--- src/rtl/generador_patrones_lcd.sv ---
// generador_patrones_lcd
//   LCD test-pattern generator placed between the timing generator and the RGB pins.
//   Four modes: colour bars, grey ramp, checkerboard and scrolling colour bars.
//   Two-stage registered pipeline with one pixel per clock. Mode and scroll offset
//   change only at frame boundaries, so a frame never mixes two modes.
// Ports
//   clk          pixel clock
//   reset        synchronous, active-high
//   columna      current column (COL_W bits)
//   fila         current row (ROW_W bits)
//   pixel_en     columna/fila valid this cycle
//   fin_cuadro   one-cycle end-of-frame pulse
//   modo         requested mode: 0 bars, 1 grey, 2 checker, 3 scroll
//   R, G, B      registered pixel colour (COLOR_W bits each)
//   pixel_valido R/G/B correspond to a pixel_en=1 input two cycles earlier
//   cuadro_cnt   16-bit wrapping frame counter
module generador_patrones_lcd #(
    parameter int unsigned H_ACTIVE     = 1056,
    parameter int unsigned V_ACTIVE     = 480,
    parameter int unsigned NUM_BARS     = 8,
    parameter int unsigned COLOR_W      = 8,
    parameter int unsigned COL_W        = 11,
    parameter int unsigned ROW_W        = 10,
    parameter int unsigned CHECKER_LOG2 = 5,
    parameter int unsigned SCROLL_STEP  = 4
) (
    input  logic               clk,
    input  logic               reset,
    input  logic [COL_W-1:0]   columna,
    input  logic [ROW_W-1:0]   fila,
    input  logic               pixel_en,
    input  logic               fin_cuadro,
    input  logic [1:0]         modo,
    output logic [COLOR_W-1:0] R,
    output logic [COLOR_W-1:0] G,
    output logic [COLOR_W-1:0] B,
    output logic               pixel_valido,
    output logic [15:0]        cuadro_cnt
);

    localparam int unsigned BAR_W     = H_ACTIVE / NUM_BARS;
    localparam int unsigned BAR_IDX_W = (NUM_BARS > 1) ? $clog2(NUM_BARS) : 1;

    localparam logic [COL_W:0] H_ACT_W = (COL_W + 1)'(H_ACTIVE);
    localparam logic [ROW_W:0] V_ACT_W = (ROW_W + 1)'(V_ACTIVE);
    localparam logic [COLOR_W-1:0] CH_ON = '1;

    // ------------------------------------------------------------------
    // Frame-level state: updated only on fin_cuadro
    // ------------------------------------------------------------------
    logic [1:0]       modo_activo_q;
    logic [COL_W-1:0] despl_q;
    logic [COL_W-1:0] despl_d;
    logic [15:0]      cuadro_cnt_q;
    logic [COL_W:0]   despl_sum;

    always_comb begin
        despl_sum = {1'b0, despl_q} + (COL_W + 1)'(SCROLL_STEP);
        despl_d   = (despl_sum >= H_ACT_W) ? COL_W'(despl_sum - H_ACT_W) : COL_W'(despl_sum);
    end

    always_ff @(posedge clk) begin
        if (reset) begin
            modo_activo_q <= 2'd0;
            despl_q       <= '0;
            cuadro_cnt_q  <= 16'd0;
        end else if (fin_cuadro) begin
            modo_activo_q <= modo;
            despl_q       <= despl_d;
            cuadro_cnt_q  <= cuadro_cnt_q + 16'd1;
        end
    end

    // ------------------------------------------------------------------
    // Stage 1: visibility, effective column and checker bit
    // ------------------------------------------------------------------
    logic             activo;
    logic [COL_W:0]   col_sum;
    logic [COL_W-1:0] col_scr;
    logic [COL_W-1:0] col_eff;
    logic             chk;

    logic             v1_q;
    logic             vis1_q;
    logic [1:0]       modo1_q;
    logic [COL_W-1:0] col1_q;
    logic             chk1_q;

    always_comb begin
        activo  = ({1'b0, columna} < H_ACT_W) && ({1'b0, fila} < V_ACT_W);
        // columna and despl are both below H_ACTIVE, so one subtract is enough
        col_sum = {1'b0, columna} + {1'b0, despl_q};
        col_scr = (col_sum >= H_ACT_W) ? COL_W'(col_sum - H_ACT_W) : COL_W'(col_sum);
        col_eff = (modo_activo_q == 2'd3) ? col_scr : columna;
        chk     = columna[CHECKER_LOG2] ^ fila[CHECKER_LOG2];
    end

    always_ff @(posedge clk) begin
        if (reset) begin
            v1_q    <= 1'b0;
            vis1_q  <= 1'b0;
            modo1_q <= 2'd0;
            col1_q  <= '0;
            chk1_q  <= 1'b0;
        end else begin
            v1_q    <= pixel_en;
            vis1_q  <= pixel_en & activo;
            // mode travels with the pixel so a frame switch never retints in-flight pixels
            modo1_q <= modo_activo_q;
            col1_q  <= col_eff;
            chk1_q  <= chk;
        end
    end

    // ------------------------------------------------------------------
    // Stage 2: bar index, colour lookup and output registers
    // ------------------------------------------------------------------
    logic [COLOR_W-1:0] grey_lut [NUM_BARS];

    for (genvar gi = 0; gi < NUM_BARS; gi++) begin : g_grey
        localparam int unsigned GREY_VAL = (gi * (2 ** COLOR_W - 1)) / (NUM_BARS - 1);
        assign grey_lut[gi] = COLOR_W'(GREY_VAL);
    end

    logic [BAR_IDX_W-1:0] bar;
    logic [2:0]           lut_idx;
    logic [COLOR_W-1:0]   r_d, g_d, b_d;
    logic [COLOR_W-1:0]   r_q, g_q, b_q;
    logic                 valido_q;

    always_comb begin
        // Thresholds rise monotonically, so the last one exceeded is the bar;
        // a column equal to a threshold stays in the lower bar.
        bar = '0;
        for (int unsigned i = 1; i < NUM_BARS; i++) begin
            if ({1'b0, col1_q} > (COL_W + 1)'(i * BAR_W)) begin
                bar = BAR_IDX_W'(i);
            end
        end
        lut_idx = 3'(bar);

        r_d = '0;
        g_d = '0;
        b_d = '0;
        case (modo1_q)
            2'd1: begin
                r_d = grey_lut[bar];
                g_d = grey_lut[bar];
                b_d = grey_lut[bar];
            end
            2'd2: begin
                r_d = chk1_q ? '0 : CH_ON;
                g_d = chk1_q ? '0 : CH_ON;
                b_d = chk1_q ? '0 : CH_ON;
            end
            default: begin
                // White, yellow, cyan, green, magenta, red, blue, black:
                // R off for idx bit1, G off for idx bit2, B off for idx bit0.
                r_d = lut_idx[1] ? '0 : CH_ON;
                g_d = lut_idx[2] ? '0 : CH_ON;
                b_d = lut_idx[0] ? '0 : CH_ON;
            end
        endcase

        if (!vis1_q) begin
            r_d = '0;
            g_d = '0;
            b_d = '0;
        end
    end

    always_ff @(posedge clk) begin
        if (reset) begin
            r_q      <= '0;
            g_q      <= '0;
            b_q      <= '0;
            valido_q <= 1'b0;
        end else begin
            r_q      <= r_d;
            g_q      <= g_d;
            b_q      <= b_d;
            valido_q <= v1_q;
        end
    end

    assign R            = r_q;
    assign G            = g_q;
    assign B            = b_q;
    assign pixel_valido = valido_q;
    assign cuadro_cnt   = cuadro_cnt_q;

endmodule
--- config.mk ---
export PLATFORM = ihp-sg13g2
export DESIGN_NAME = generador_patrones_lcd
export DESIGN_NICKNAME = d
export VERILOG_FILES = /design/src/rtl/generador_patrones_lcd.sv
export SDC_FILE = /design/constraint.sdc
export NUM_CORES = 1
export LEC_CHECK = 0
export BUFFER_PORTS_ARGS = -buffer_cell sg13g2_buf_1
export CORE_MARGIN = 22
export CORE_UTILIZATION = 35
export CTS_CLUSTER_DIAMETER = 100
export CTS_CLUSTER_SIZE = 5
export DETAILED_ROUTE_END_ITERATION = 10
export GPL_TIMING_DRIVEN = 0
export PLACE_DENSITY = 0.62
export SYNTH_ARGS = -nofsm -noshare
export SYNTH_HDL_FRONTEND = slang
export SYNTH_SLANG_ARGS = --single-unit
--- constraint.sdc ---
create_clock -name clk -period 2.3 [get_ports clk]
set_input_delay 0.345 -clock clk [delete_from_list [all_inputs] [get_ports clk]]
set_output_delay 0.345 -clock clk [all_outputs]
set_load 0.01 [all_outputs]
==> results of run 1 <==
==> through the flow <==
stage          cell area, µm²  utilization, %
2_1_floorplan            7300               -
3_3_place_gp             7710            40.4
3_5_place_dp             7870            41.3
4_1_cts                  8670            45.5
5_1_grt                  8710            45.7
6_report                 8710            45.7
==> metal layers <==
layer   GRT usage [%]  up-vias
Metal5              0        -
Metal4              0        0
Metal3           8.01       83
Metal2           14.5     1513
Metal1              -     1832
==> repair_timing <==
item / in CTS / in global routing
hold endpoints to repair: 0 / 0
setup buffers: 3 / 4
endpoints found under the setup margin: 1 / 1
resized for setup: 3 / 3
pin swaps: 2 / 8
==> registers in the layout (all words and copies together) (netlist names) <==
register and flops:
chk1_q 1, B 5, pixel_valido 1, G 5, despl_q 9, v1_q 1, vis1_q 1, cuadro_cnt 16
col1_q 11, modo1_q 2, R 5, modo_activo_q 2
==> critical path, stage by stage, from the launching register on <==
cell,delay [ns]
dfrbpq_2,0.21
or2_2,0.11
buf_8,0.07
buf_2,0.11
and2_2,0.13
nand2_1,0.08
a221oi_1,0.17
buf_4,0.14
buf_4,0.11
mux2_2,0.20
a21oi_2,0.09
a221oi_1,0.09
buf_2,0.12
a221oi_1,0.16
nor3_1,0.08
a221oi_1,0.15
==> worst paths after layout <==
path                                              start                       to  slack, ns
worst max-delay path            despl_q[4]$_SDFFE_PP0P_     col1_q[7]$_SDFF_PP0_       0.14
worst min-delay path                         columna[0]     col1_q[0]$_SDFF_PP0_       0.21
worst max register to register  despl_q[4]$_SDFFE_PP0P_     col1_q[7]$_SDFF_PP0_       0.14
worst min register to register          v1_q$_SDFF_PP0_  pixel_valido$_SDFF_PP0_       0.26
==> layout make-up <==
type	count	area [µm²]
Multi-Input combinational cell	333	3310
Clock buffer	17	749
Tie cell	59	428
Clock inverter	5	27.2
Sequential cell	59	2890
Inverter	16	88.9
Timing Repair Buffer	85	628
Fill cell	1161	10400
Buffer	43	586
==> synth_stat cells (4+ instances only) <==
library cell,count
dfrbpq_1,59
nor2_1,57
a21oi_1,37
nand2_1,36
xnor2_1,28
o21ai_1,26
buf_1,23
nor2b_1,19
nand3_1,18
inv_1,15
nor3_1,15
and2_1,14
buf_8,12
xor2_1,12
nand4_1,11
a221oi_1,8
a21o_1,7
or2_1,7
a22oi_1,6
nand3b_1,6
and4_1,5
buf_4,5
nand2b_1,4
==> layout by cell type (no fill, tap or decap), types with 2 or more instances in the layout <==
cell type | synthesis | layout
and4_1 | 5 | 5
inv_1 | 15 | 20
nor2_1 | 57 | 57
mux2_2 | 2 | 2
a21oi_2 | 2 | 2
nand4_1 | 11 | 11
buf_16 | 1 | 17
xnor2_1 | 28 | 28
nor4_1 | 2 | 2
buf_1 | 23 | 105
nor2b_1 | 19 | 19
dfrbpq_1 | 59 | 57
or3_1 | 2 | 2
xor2_1 | 12 | 12
and3_1 | 2 | 2
nand2b_1 | 4 | 4
o21ai_1 | 26 | 26
nand3_1 | 18 | 18
or2_1 | 7 | 7
a22oi_1 | 6 | 6
a221oi_1 | 8 | 8
dfrbpq_2 | 0 | 2
or2_2 | 2 | 2
a21oi_1 | 37 | 37
nand2_1 | 36 | 36
nand3b_1 | 6 | 6
buf_8 | 12 | 13
tiehi | 1 | 59
and2_1 | 14 | 13
buf_2 | 2 | 4
mux2_1 | 2 | 2
a21o_1 | 7 | 7
nor3_1 | 15 | 15
buf_4 | 5 | 6
==> power groups by stage <==
stage / clock [µW] / combinational, µW / sequential, µW
6_report: 1430 / 219 / 1440
3_3_place_gp: 0 / 201 / 1450
3_5_place_dp: 0 / 213 / 1450
4_1_cts: 1460 / 214 / 1430
5_1_grt: 1510 / 240 / 1440
2_1_floorplan: 0 / 158 / 1450
==> logic make-up (layout without fill, tap and decap cells) <==
kind of cell	Yosys count	in the layout	share of synthesized area [%]
muxes	4	4	1.11
buffers and inverters	59	166	9.81
and+or+nand+nor	203	203	25.9
DFF	59	59	42.0
AOI/OAI and AO/OA	86	86	12.6
other	1	59	0.105
xor gates and xnor gates	40	40	8.43
==> load_flow_metrics.sql, run 1 <==
INSERT INTO impl_metrics (metric_group, metric, value, unit) VALUES
('grt', 'overflow', '0', ''),
('clock_tree', 'worst_setup_hold_path_clk_slew', '0.03', 'ns'),
('pwr', 'power.sequential.fraction', '46.5', '%'),
('route', 'dr_wl_metal3', '5450', 'µm'),
('critical_path', 'r2r.worst_path.cells', '15', ''),
('run', 'cap_viol_max_count', '0', ''),
('route', 'route.layer.metal2.wl', '7690', 'µm'),
('sta', 'slew-limit-headroom', '86.7', '%'),
('critical_path', 'required', '2.44', 'ns'),
('finish', 'diodes', '0', ''),
('hold_path', 'min_path_type', 'primary input to flop', ''),
('die', 'chipHeight', '184', 'µm'),
('route', 'detailedRoute.firstPassIterationCount', '4', ''),
('critical_path', 'critical_path_class', 'flop to flop', ''),
('sta', 'post-route-worst-setup-slack', '0.137', 'ns'),
('critical_path', 'crit_path_max_fanout', '8', ''),
('die', 'ios', '68', ''),
('route', 'detailroute.via_count', '3428', ''),
('sta', 'fmaxAchievable', '462', 'MHz'),
('critical_path', 'critical_path_arrival', '2.30', 'ns'),
('clock_tree', 'tritoncts', 'built', ''),
('finish', 'areaGrowthSynthToFinish', '26.6', '%'),
('critical_path', 'worstSetupEndpointType', 'flop', ''),
('route', 'drcViolationCount', '0', ''),
('sta', 'min_clock_period_post_route', '2.16', 'ns'),
('place', 'detailed_place_hpwl', '10800', 'µm'),
('grt', 'grt_pass1_vias', '3322', ''),
('sta', 'hold_viol', '0', ''),
('die', 'coreArea', '19100', 'µm²'),
('synth', 'postSynthCellCount', '452', ''),
('sta', 'final.hold.worst_slack', '0.205', 'ns'),
('place', 'globalplace.congestion', '0.509', ''),
('sta', 'report.final.slew_viol_count', '0', ''),
('sta', 'drv_fanout', '1', ''),
('run_status', 'violations', 'max-fanout violations', ''),
('pwr', 'cellPowerDensity', '354', 'nW/µm²'),
('run_status', 'outcome', 'finished with violations', ''),
('route', 'detail_route.vias_per_cell', '5.56', ''),
('grt', 'grt_antenna_before_repair', '0', ''),
('die', 'effective_utilization_at_floorplan', '36.1', '%'),
('hold_path', 'worst_hold_path.num_cells', '2', ''),
('synth', 'yosys_warning_total', '1', ''),
('clock_tree', 'total_clock_sinks', '59', ''),
('sta', 'setup_repair_after_global_routing_missed_its_margin', 'false', ''),
('die', 'num_tap_cells', '0', ''),
('synth', 'post_synth_instance_area', '6880', 'µm²'),
('sta', 'final.setup_skew', '0.00671', 'ns'),
('grt', 'grt_start_max_net_pins', '17', ''),
('die', 'dieArea', '33900', 'µm²'),
('pwr', 'cellLeakagePower', '0.696', 'µW'),
('route', 'routed-wl-metal4', '362', 'µm'),
('clock_tree', 'cts_made_buffers', '17', ''),
('route', 'top_layer', 'Metal4', ''),
('place', 'place_worst_setup_slack', '-0.314', 'ns'),
('synth', 'yosys-top-cells-area', 'dfrbpq_1 42%, nor2_1 6.0%, xnor2_1 5.9%, a21oi_1 4.9%, buf_8 4.1%', ''),
('clock_tree', 'h_tree_lvls', '4', ''),
('sta', 'timing.setup.tns', '0', 'ns'),
('sta', 'timing.final.setup_violations', '0', ''),
('place', 'buffer_ports.inserted', '56', ''),
('clock_tree', 'clk-insertion-delay-late', '0.29', 'ns'),
('pwr', 'p_sw_share', '17.1', '%'),
('synth', 'synth_sequential_area_ratio', '42.0', '%'),
('synth', 'synth.distinct_cells', '37', ''),
('pwr', 'power_report.internal_total', '2560', 'µW'),
('die', 'rows', '36', ''),
('route', 'drtIter0Drc', '201', ''),
('sta', 'fin_crit_share', '94.0', '%'),
('finish', 'post_route_cells_drive_above_1_share', '8.43', '%'),
('clock_tree', 'max-clock-path-buffers', '2', ''),
('critical_path', 'startpoint_class_of_the_critical_path', 'flop', ''),
('route', 'totalWireLength', '13500', 'µm');
No activity file was read; power rests on OpenSTA's default activity.
==> inputs of run 2 (changes only) <==
--- a/config.mk
+++ b/config.mk
@@ -6,7 +6,6 @@
 export NUM_CORES = 1
 export LEC_CHECK = 0
 export BUFFER_PORTS_ARGS = -buffer_cell sg13g2_buf_1
-export CORE_MARGIN = 22
 export CORE_UTILIZATION = 35
 export CTS_CLUSTER_DIAMETER = 100
 export CTS_CLUSTER_SIZE = 5
==> run 2 against run 1 <==
Net effect:
- the flow still finishes with violations (max-fanout violations)
- sequential share of layout area hardly changed
- core utilization is 0.20 points higher
- sequential cell count stayed put
- critical path type unchanged
- critical endpoint unchanged
==> load_flow_metrics.sql, run 2 (synthesized netlist as in run 1, its figures left out) <==
INSERT INTO impl_metrics (metric_group, metric, value, unit) VALUES
('route', 'totalWireLength', '13000', 'µm'),
('route', 'routed-wl-metal4', '380', 'µm'),
('grt', 'grt_util_all_layers', '5.97', '%'),
('sta', 'timing.final.setup_violations', '0', ''),
('clock_tree', 'h_tree_lvls', '4', ''),
('finish', 'max_reg_flops', '16', ''),
('die', 'rows', '36', ''),
('finish', 'num-nets-final', '641', ''),
('pwr', 'p_sw_share', '17.3', '%'),
('die', 'ios', '68', ''),
('grt', 'grt_start_max_net_pins', '17', ''),
('place', 'detailed_place_hpwl', '10400', 'µm'),
('route', 'post_drt_wl_per_cell', '21.1', 'µm'),
('clock_tree', 'post_cts_hold_buffer_count', '0', ''),
('pwr', 'worst_ir_drop_vdd', '6.90', 'mV'),
('die', 'dieWidth', '175', 'µm'),
('pwr', 'power_report.internal_total', '2560', 'µW'),
('finish', 'diodes', '0', ''),
('grt', 'grt_antenna_before_repair', '0', ''),
('route', 'detailroute.via_count', '3377', ''),
('grt', 'grt_pass1_vias', '3330', ''),
('sta', 'final.hold.worst_slack', '0.206', 'ns'),
('pwr', 'cellPowerDensity', '355', 'nW/µm²'),
('run', 'cap_viol_max_count', '0', ''),
('pwr', 'combPwrFrac', '7.0', '%'),
('pwr', 'power.sequential.fraction', '46.3', '%'),
('sta', 'report.final.slew_viol_count', '0', ''),
('critical_path', 'worstSetupEndpointType', 'flop', ''),
('sta', 'slew-limit-headroom', '88.4', '%'),
('pwr', 'p_switching', '538', 'µW'),
('pwr', 'clkPwrFrac', '46.7', '%'),
('place', 'globalplace.congestion', '0.477', ''),
('sta', 'min_clock_period_post_route', '2.13', 'ns'),
('run_status', 'outcome', 'finished with violations', ''),
('sta', 'tightestPinTransition', '0.291', 'ns'),
('route', 'dr_wl_metal3', '5360', 'µm'),
('sta', 'timing.setup.tns', '0', 'ns'),
('critical_path', 'worst_path_most_repeated_cell', 'a221oi_1', ''),
('pwr', 'cellLeakagePower', '0.690', 'µW'),
('die', 'coreArea', '19000', 'µm²'),
('clock_tree', 'max-clock-path-buffers', '2', ''),
('route', 'drt.antenna.violating_nets', '0', ''),
('clock_tree', 'tritoncts', 'built', ''),
('sta', 'final.setup_skew', '0.0116', 'ns'),
('grt', 'grt_first_pass_wirelength', '21100', 'µm'),
('hold_path', 'min_path_type', 'primary input to flop', ''),
('finish', 'post_route_cells_drive_above_1_share', '8.59', '%'),
('grt', 'overflow', '0', ''),
('route', 'drtIter0Drc', '154', ''),
('critical_path', 'critPathMaxStageDelay', '0.21', 'ns'),
('die', 'num_tap_cells', '0', ''),
('critical_path', 'critical_path_arrival', '2.27', 'ns'),
('finish', 'areaGrowthSynthToFinish', '26.7', '%'),
('clock_tree', 'worst_setup_hold_path_clk_slew', '0.03', 'ns'),
('run_status', 'violations', 'max-fanout violations', ''),
('critical_path', 'crit_path_top_delay_cell', 'dfrbpq_2', ''),
('finish', 'layout_commonest_cell', 'buf_1', ''),
('critical_path', 'critical_path_class', 'flop to flop', ''),
('die', 'effective_utilization_at_floorplan', '36.2', '%'),
('route', 'drcViolationCount', '0', ''),
('route', 'detailedRoute.firstPassIterationCount', '4', ''),
('finish', 'final.fill_count', '1166', ''),
('finish', 'highest_count_cells_in_the_layout_ignoring_fill_and_taps', '104 x buf_1, 59 x tiehi, 58 x dfrbpq_1', ''),
('sta', 'drv_fanout', '1', ''),
('die', 'dieArea', '30700', 'µm²'),
('sta', 'fin_crit_share', '92.7', '%'),
('route', 'route.layer.metal2.wl', '7300', 'µm'),
('clock_tree', 'total_clock_sinks', '59', ''),
('critical_path', 'crit_path_max_fanout', '8', ''),
('route', 'top_layer', 'Metal4', ''),
('critical_path', 'startpoint_class_of_the_critical_path', 'flop', ''),
('place', 'buffer_ports.inserted', '56', ''),
('route', 'detail_route.vias_per_cell', '5.47', ''),
('clock_tree', 'cts.root.buffer_cell', 'buf_8', ''),
('clock_tree', 'clk-insertion-delay-late', '0.29', 'ns'),
('critical_path', 'cp_cell_sequence', 'or2_2 > buf_8 > buf_2 > and2_2 > nand2_1 > a221oi_1 > buf_4 > buf_4 > mux2_2 > a21oi_2 > a221oi_1 > buf_2 > a221oi_1 > nor3_1 > a221oi_1', ''),
('sta', 'hold_viol', '0', ''),
('die', 'chipHeight', '175', 'µm'),
('sta', 'setup_repair_after_global_routing_missed_its_margin', 'false', ''),
('sta', 'fmaxAchievable', '469', 'MHz'),
('critical_path', 'required', '2.43', 'ns'),
('clock_tree', 'cts_made_buffers', '17', '');
-- run 2: area by class of cell --
class	instances	area [µm²]	share of cell area (%)
clock buffer	17	749	8.59
timing repair buffer	85	630	7.22
inverter	16	88.9	1.02
multi-input combinational	333	3320	38.1
tie	59	428	4.91
buffer	43	586	6.72
clock inverter	5	27.2	0.312
sequential	59	2890	33.2
-- run 2: worst max-delay path, delay by kind of cell, from the launching register on --
family | cells | cell delay, ns
flip-flops | 1 | 0.21
AO/OA/AOI/OAI | 5 | 0.65
multiplexers | 1 | 0.20
buffers and inverters | 5 | 0.54
AND/OR/NAND/NOR | 4 | 0.38
-- run 2: final timing paths --
kind | from | to | slack, ns | cells past startpoint
setup / recovery | despl_q[4]$_SDFFE_PP0P_ | col1_q[7]$_SDFF_PP0_ | 0.17 | 15
hold / removal | columna[0] | col1_q[0]$_SDFF_PP0_ | 0.21 | 2
setup reg to reg | despl_q[4]$_SDFFE_PP0P_ | col1_q[7]$_SDFF_PP0_ | 0.17 | 15
hold reg to reg | v1_q$_SDFF_PP0_ | pixel_valido$_SDFF_PP0_ | 0.26 | 1
-- run 2: through the flow --
stage          util, %  total power, µW  instances  area (µm²)  worst slack [ns]
3_5_place_dp      41.4             1660        588        7870            -0.315
6_report          45.9             3100        617        8720             0.167
2_1_floorplan        -             1600        510        7300             0.372
5_1_grt           45.9             3210        617        8720           0.00567
4_1_cts           45.6             3120        611        8660            0.0381
3_3_place_gp      40.6             1650        566        7710           -0.0129
-- run 2: power by group through the flow --
stage	clock network, µW	logic, µW	registers [µW]
floorplan	0	158	1450
global placement	0	201	1450
detailed placement	0	212	1450
CTS	1480	213	1430
global route	1520	243	1440
finish	1450	218	1440
-- run 2: layer usage --
metal | track usage (%) | vias up
Metal5 | 0 | -
Metal1 | - | 1834
Metal4 | 0.0885 | 0
Metal3 | 8.81 | 70
Metal2 | 15.8 | 1473
-- run 2: repair_timing --
item | in CTS | in global routing
resized for setup | 2 | 5
setup buffers | 1 | 6
gates cloned | 0 | 0
pin swaps | 1 | 8
setup endpoints to repair | 1 | 3
==> inputs of run 3 (changes only) <==
--- a/config.mk
+++ b/config.mk
@@ -6,12 +6,12 @@
 export NUM_CORES = 1
 export LEC_CHECK = 0
 export BUFFER_PORTS_ARGS = -buffer_cell sg13g2_buf_1
-export CORE_UTILIZATION = 35
+export CORE_UTILIZATION = 55
 export CTS_CLUSTER_DIAMETER = 100
 export CTS_CLUSTER_SIZE = 5
 export DETAILED_ROUTE_END_ITERATION = 10
 export GPL_TIMING_DRIVEN = 0
-export PLACE_DENSITY = 0.62
+export PLACE_DENSITY = 0.87
 export SYNTH_ARGS = -nofsm -noshare
 export SYNTH_HDL_FRONTEND = slang
 export SYNTH_SLANG_ARGS = --single-unit
==> run 3 against run 2 <==
Net effect:
- the flow still finishes with violations (max-fanout violations)
- clock skew is 0.0058 ns lower
- via count is 3.4% higher
- sequential power hardly changed
- maximum frequency decreased by 0.87%
- largest cell class unchanged
- global-route usage increased by 2.2 points
==> load_flow_metrics.sql, run 3 (synthesized netlist as in run 1, its figures left out) <==
INSERT INTO impl_metrics (metric_group, metric, value, unit) VALUES
('run_status', 'outcome', 'finished with violations', ''),
('run_status', 'violations', 'max-fanout violations', ''),
('route', 'route.layer.metal2.wl', '7020', 'µm'),
('place', 'globalplace.congestion', '0.484', ''),
('clock_tree', 'post_cts_hold_buffer_count', '0', ''),
('pwr', 'cellPowerDensity', '296', 'nW/µm²'),
('die', 'dieWidth', '147', 'µm'),
('grt', 'grt_antenna_before_repair', '0', ''),
('critical_path', 'crit_path_max_fanout', '8', ''),
('sta', 'timing.final.setup_violations', '0', ''),
('sta', 'final.setup_skew', '0.00572', 'ns'),
('clock_tree', 'tritoncts', 'built', ''),
('sta', 'final.hold.worst_slack', '0.167', 'ns'),
('route', 'detailedRoute.firstPassIterationCount', '5', ''),
('finish', 'highest_count_cells_in_the_layout_ignoring_fill_and_taps', '105 x buf_1, 59 x tiehi, 57 x dfrbpq_1, 57 x nor2_1, 37 x a21oi_1', ''),
('place', 'buffer_ports.inserted', '56', ''),
('route', 'drcViolationCount', '0', ''),
('clock_tree', 'cts_made_buffers', '17', ''),
('critical_path', 'worstReg2RegStart', 'despl_q[4]$_SDFFE_PP0P_', ''),
('hold_path', 'hold_end', 'col1_q[0]$_SDFF_PP0_', ''),
('die', 'dieArea', '21600', 'µm²'),
('die', 'num_tap_cells', '0', ''),
('die', 'chipHeight', '147', 'µm'),
('die', 'rows', '29', ''),
('run', 'cap_viol_max_count', '0', ''),
('clock_tree', 'cts.root.buffer_cell', 'buf_4', ''),
('finish', 'fin_area', '8360', 'µm²'),
('finish', 'num-nets-final', '642', ''),
('clock_tree', 'total_clock_sinks', '59', ''),
('critical_path', 'critical_path_arrival', '2.33', 'ns'),
('critical_path', 'startpoint_class_of_the_critical_path', 'flop', ''),
('grt', 'grt_util_all_layers', '8.17', '%'),
('critical_path', 'critical_path_class', 'flop to flop', ''),
('critical_path', 'r2r_setup_slack', '0.15', 'ns'),
('critical_path', 'required', '2.47', 'ns'),
('clock_tree', 'max-clock-path-buffers', '2', ''),
('hold_path', 'worst_hold_path.num_cells', '2', ''),
('die', 'effective_utilization_at_floorplan', '56.4', '%'),
('clock_tree', 'clk-insertion-delay-late', '0.33', 'ns'),
('sta', 'slew-limit-headroom', '88.4', '%'),
('sta', 'report.final.slew_viol_count', '0', ''),
('sta', 'drv_fanout', '1', ''),
('finish', 'layout_commonest_cell', 'buf_1', ''),
('pwr', 'cellLeakagePower', '0.288', 'µW'),
('sta', 'tightestPinTransition', '0.290', 'ns'),
('route', 'post_drt_wl_per_cell', '20.4', 'µm'),
('critical_path', 'endpoint_of_the_lowest_slack_register_to_register_path', 'col1_q[7]$_SDFF_PP0_', ''),
('critical_path', 'worstSetupEndpointType', 'flop', ''),
('route', 'totalWireLength', '12600', 'µm'),
('route', 'drtIter0Drc', '279', ''),
('hold_path', 'min_path_type', 'primary input to flop', ''),
('hold_path', 'hold_start', 'columna[0]', ''),
('sta', 'hold_viol', '0', ''),
('route', 'dr_wl_metal3', '4740', 'µm'),
('die', 'ios', '68', ''),
('finish', 'max_reg_flops', '16', ''),
('clock_tree', 'h_tree_lvls', '4', ''),
('sta', 'fin_crit_share', '93.5', '%'),
('pwr', 'worst_ir_drop_vdd', '7.72', 'mV'),
('sta', 'min_clock_period_post_route', '2.15', 'ns'),
('sta', 'fmaxAchievable', '465', 'MHz'),
('finish', 'post_route_cells_drive_above_1_share', '8.41', '%'),
('route', 'drt.antenna.violating_nets', '0', ''),
('finish', 'diodes', '0', ''),
('clock_tree', 'worst_setup_hold_path_clk_slew', '0.03', 'ns'),
('grt', 'grt_pass1_vias', '3390', ''),
('route', 'detail_route.vias_per_cell', '5.65', ''),
('route', 'routed-wl-metal4', '856', 'µm'),
('route', 'detailroute.via_count', '3493', ''),
('grt', 'grt_start_max_net_pins', '17', ''),
('place', 'detailed_place_hpwl', '10100', 'µm'),
('grt', 'grt_first_pass_wirelength', '20300', 'µm'),
('grt', 'overflow', '0', ''),
('finish', 'areaGrowthSynthToFinish', '21.5', '%'),
('place', 'placed_area', '7870', 'µm²'),
('die', 'coreArea', '12200', 'µm²'),
('critical_path', 'r2r.worst_path.cells', '15', '');
==> run 3: power breakdown <==
group	internal (µW)	switching [µW]
Clock	529	295
Sequential	1420	11.8
Combinational	93.9	126
==> run 3: stage by stage <==
step	total power, µW	util (%)	std cells	TNS, ns	setup WS, ns
after floorplan	1600	-	510	0	0.372
after global placement	1640	63.2	566	0	0.0357
after detailed placement	1660	64.5	588	-0.456	-0.241
after CTS	2480	67.9	610	0	0.0519
after global routing	2570	68.5	618	-0.00807	-0.00807
final	2480	68.5	618	0	0.148
==> run 3: how the worst max path moves through the flow <==
| stage | startpoint | endpoint | cells past startpoint |
|---|---|---|---|
| after CTS | despl_q[4]$_SDFFE_PP0P_ | col1_q[7]$_SDFF_PP0_ | 15 |
| after global placement | columna[3] | col1_q[7]$_SDFF_PP0_ | 13 |
| final | despl_q[4]$_SDFFE_PP0P_ | col1_q[7]$_SDFF_PP0_ | 15 |
| after detailed placement | columna[4] | col1_q[7]$_SDFF_PP0_ | 16 |
| after floorplan | columna[3] | col1_q[7]$_SDFF_PP0_ | 12 |
| after global routing | despl_q[2]$_SDFFE_PP0P_ | col1_q[6]$_SDFF_PP0_ | 16 |
==> run 3: layout make-up <==
cell class                      count  area [µm²]
Inverter                           16        88.9
Multi-Input combinational cell    333        3310
Fill cell                         621        3840
Buffer                             43         586
Tie cell                           59         428
Sequential cell                    59        2890
Clock buffer                       17         392
Timing Repair Buffer               86         637
Clock inverter                      5        27.2
==> run 3: worst max-delay path, cell delays in order (launching register included) <==
cell,delay [ns]
dfrbpq_2,0.21
or2_2,0.10
buf_8,0.07
buf_2,0.11
and2_1,0.13
nand2_1,0.08
a221oi_1,0.16
buf_4,0.13
buf_4,0.11
mux2_2,0.20
a21oi_2,0.10
a221oi_1,0.10
buf_2,0.12
a221oi_1,0.15
nor3_1,0.06
a221oi_1,0.16
==> run 3: what timing repair did <==
item                       4_1_cts  5_1_grt
gates resized for setup          2        4
pin swaps                        0       10
setup endpoints to repair        1        2
setup buffers                    0        8
==> run 3: layer usage <==
layer	vias up	global-route usage (%)	part of all wire [%]
Metal1	1830	-	-
Metal2	1503	22.8	56
Metal3	158	11.3	37
Metal4	2	0	6.8
Metal5	-	0	0.21
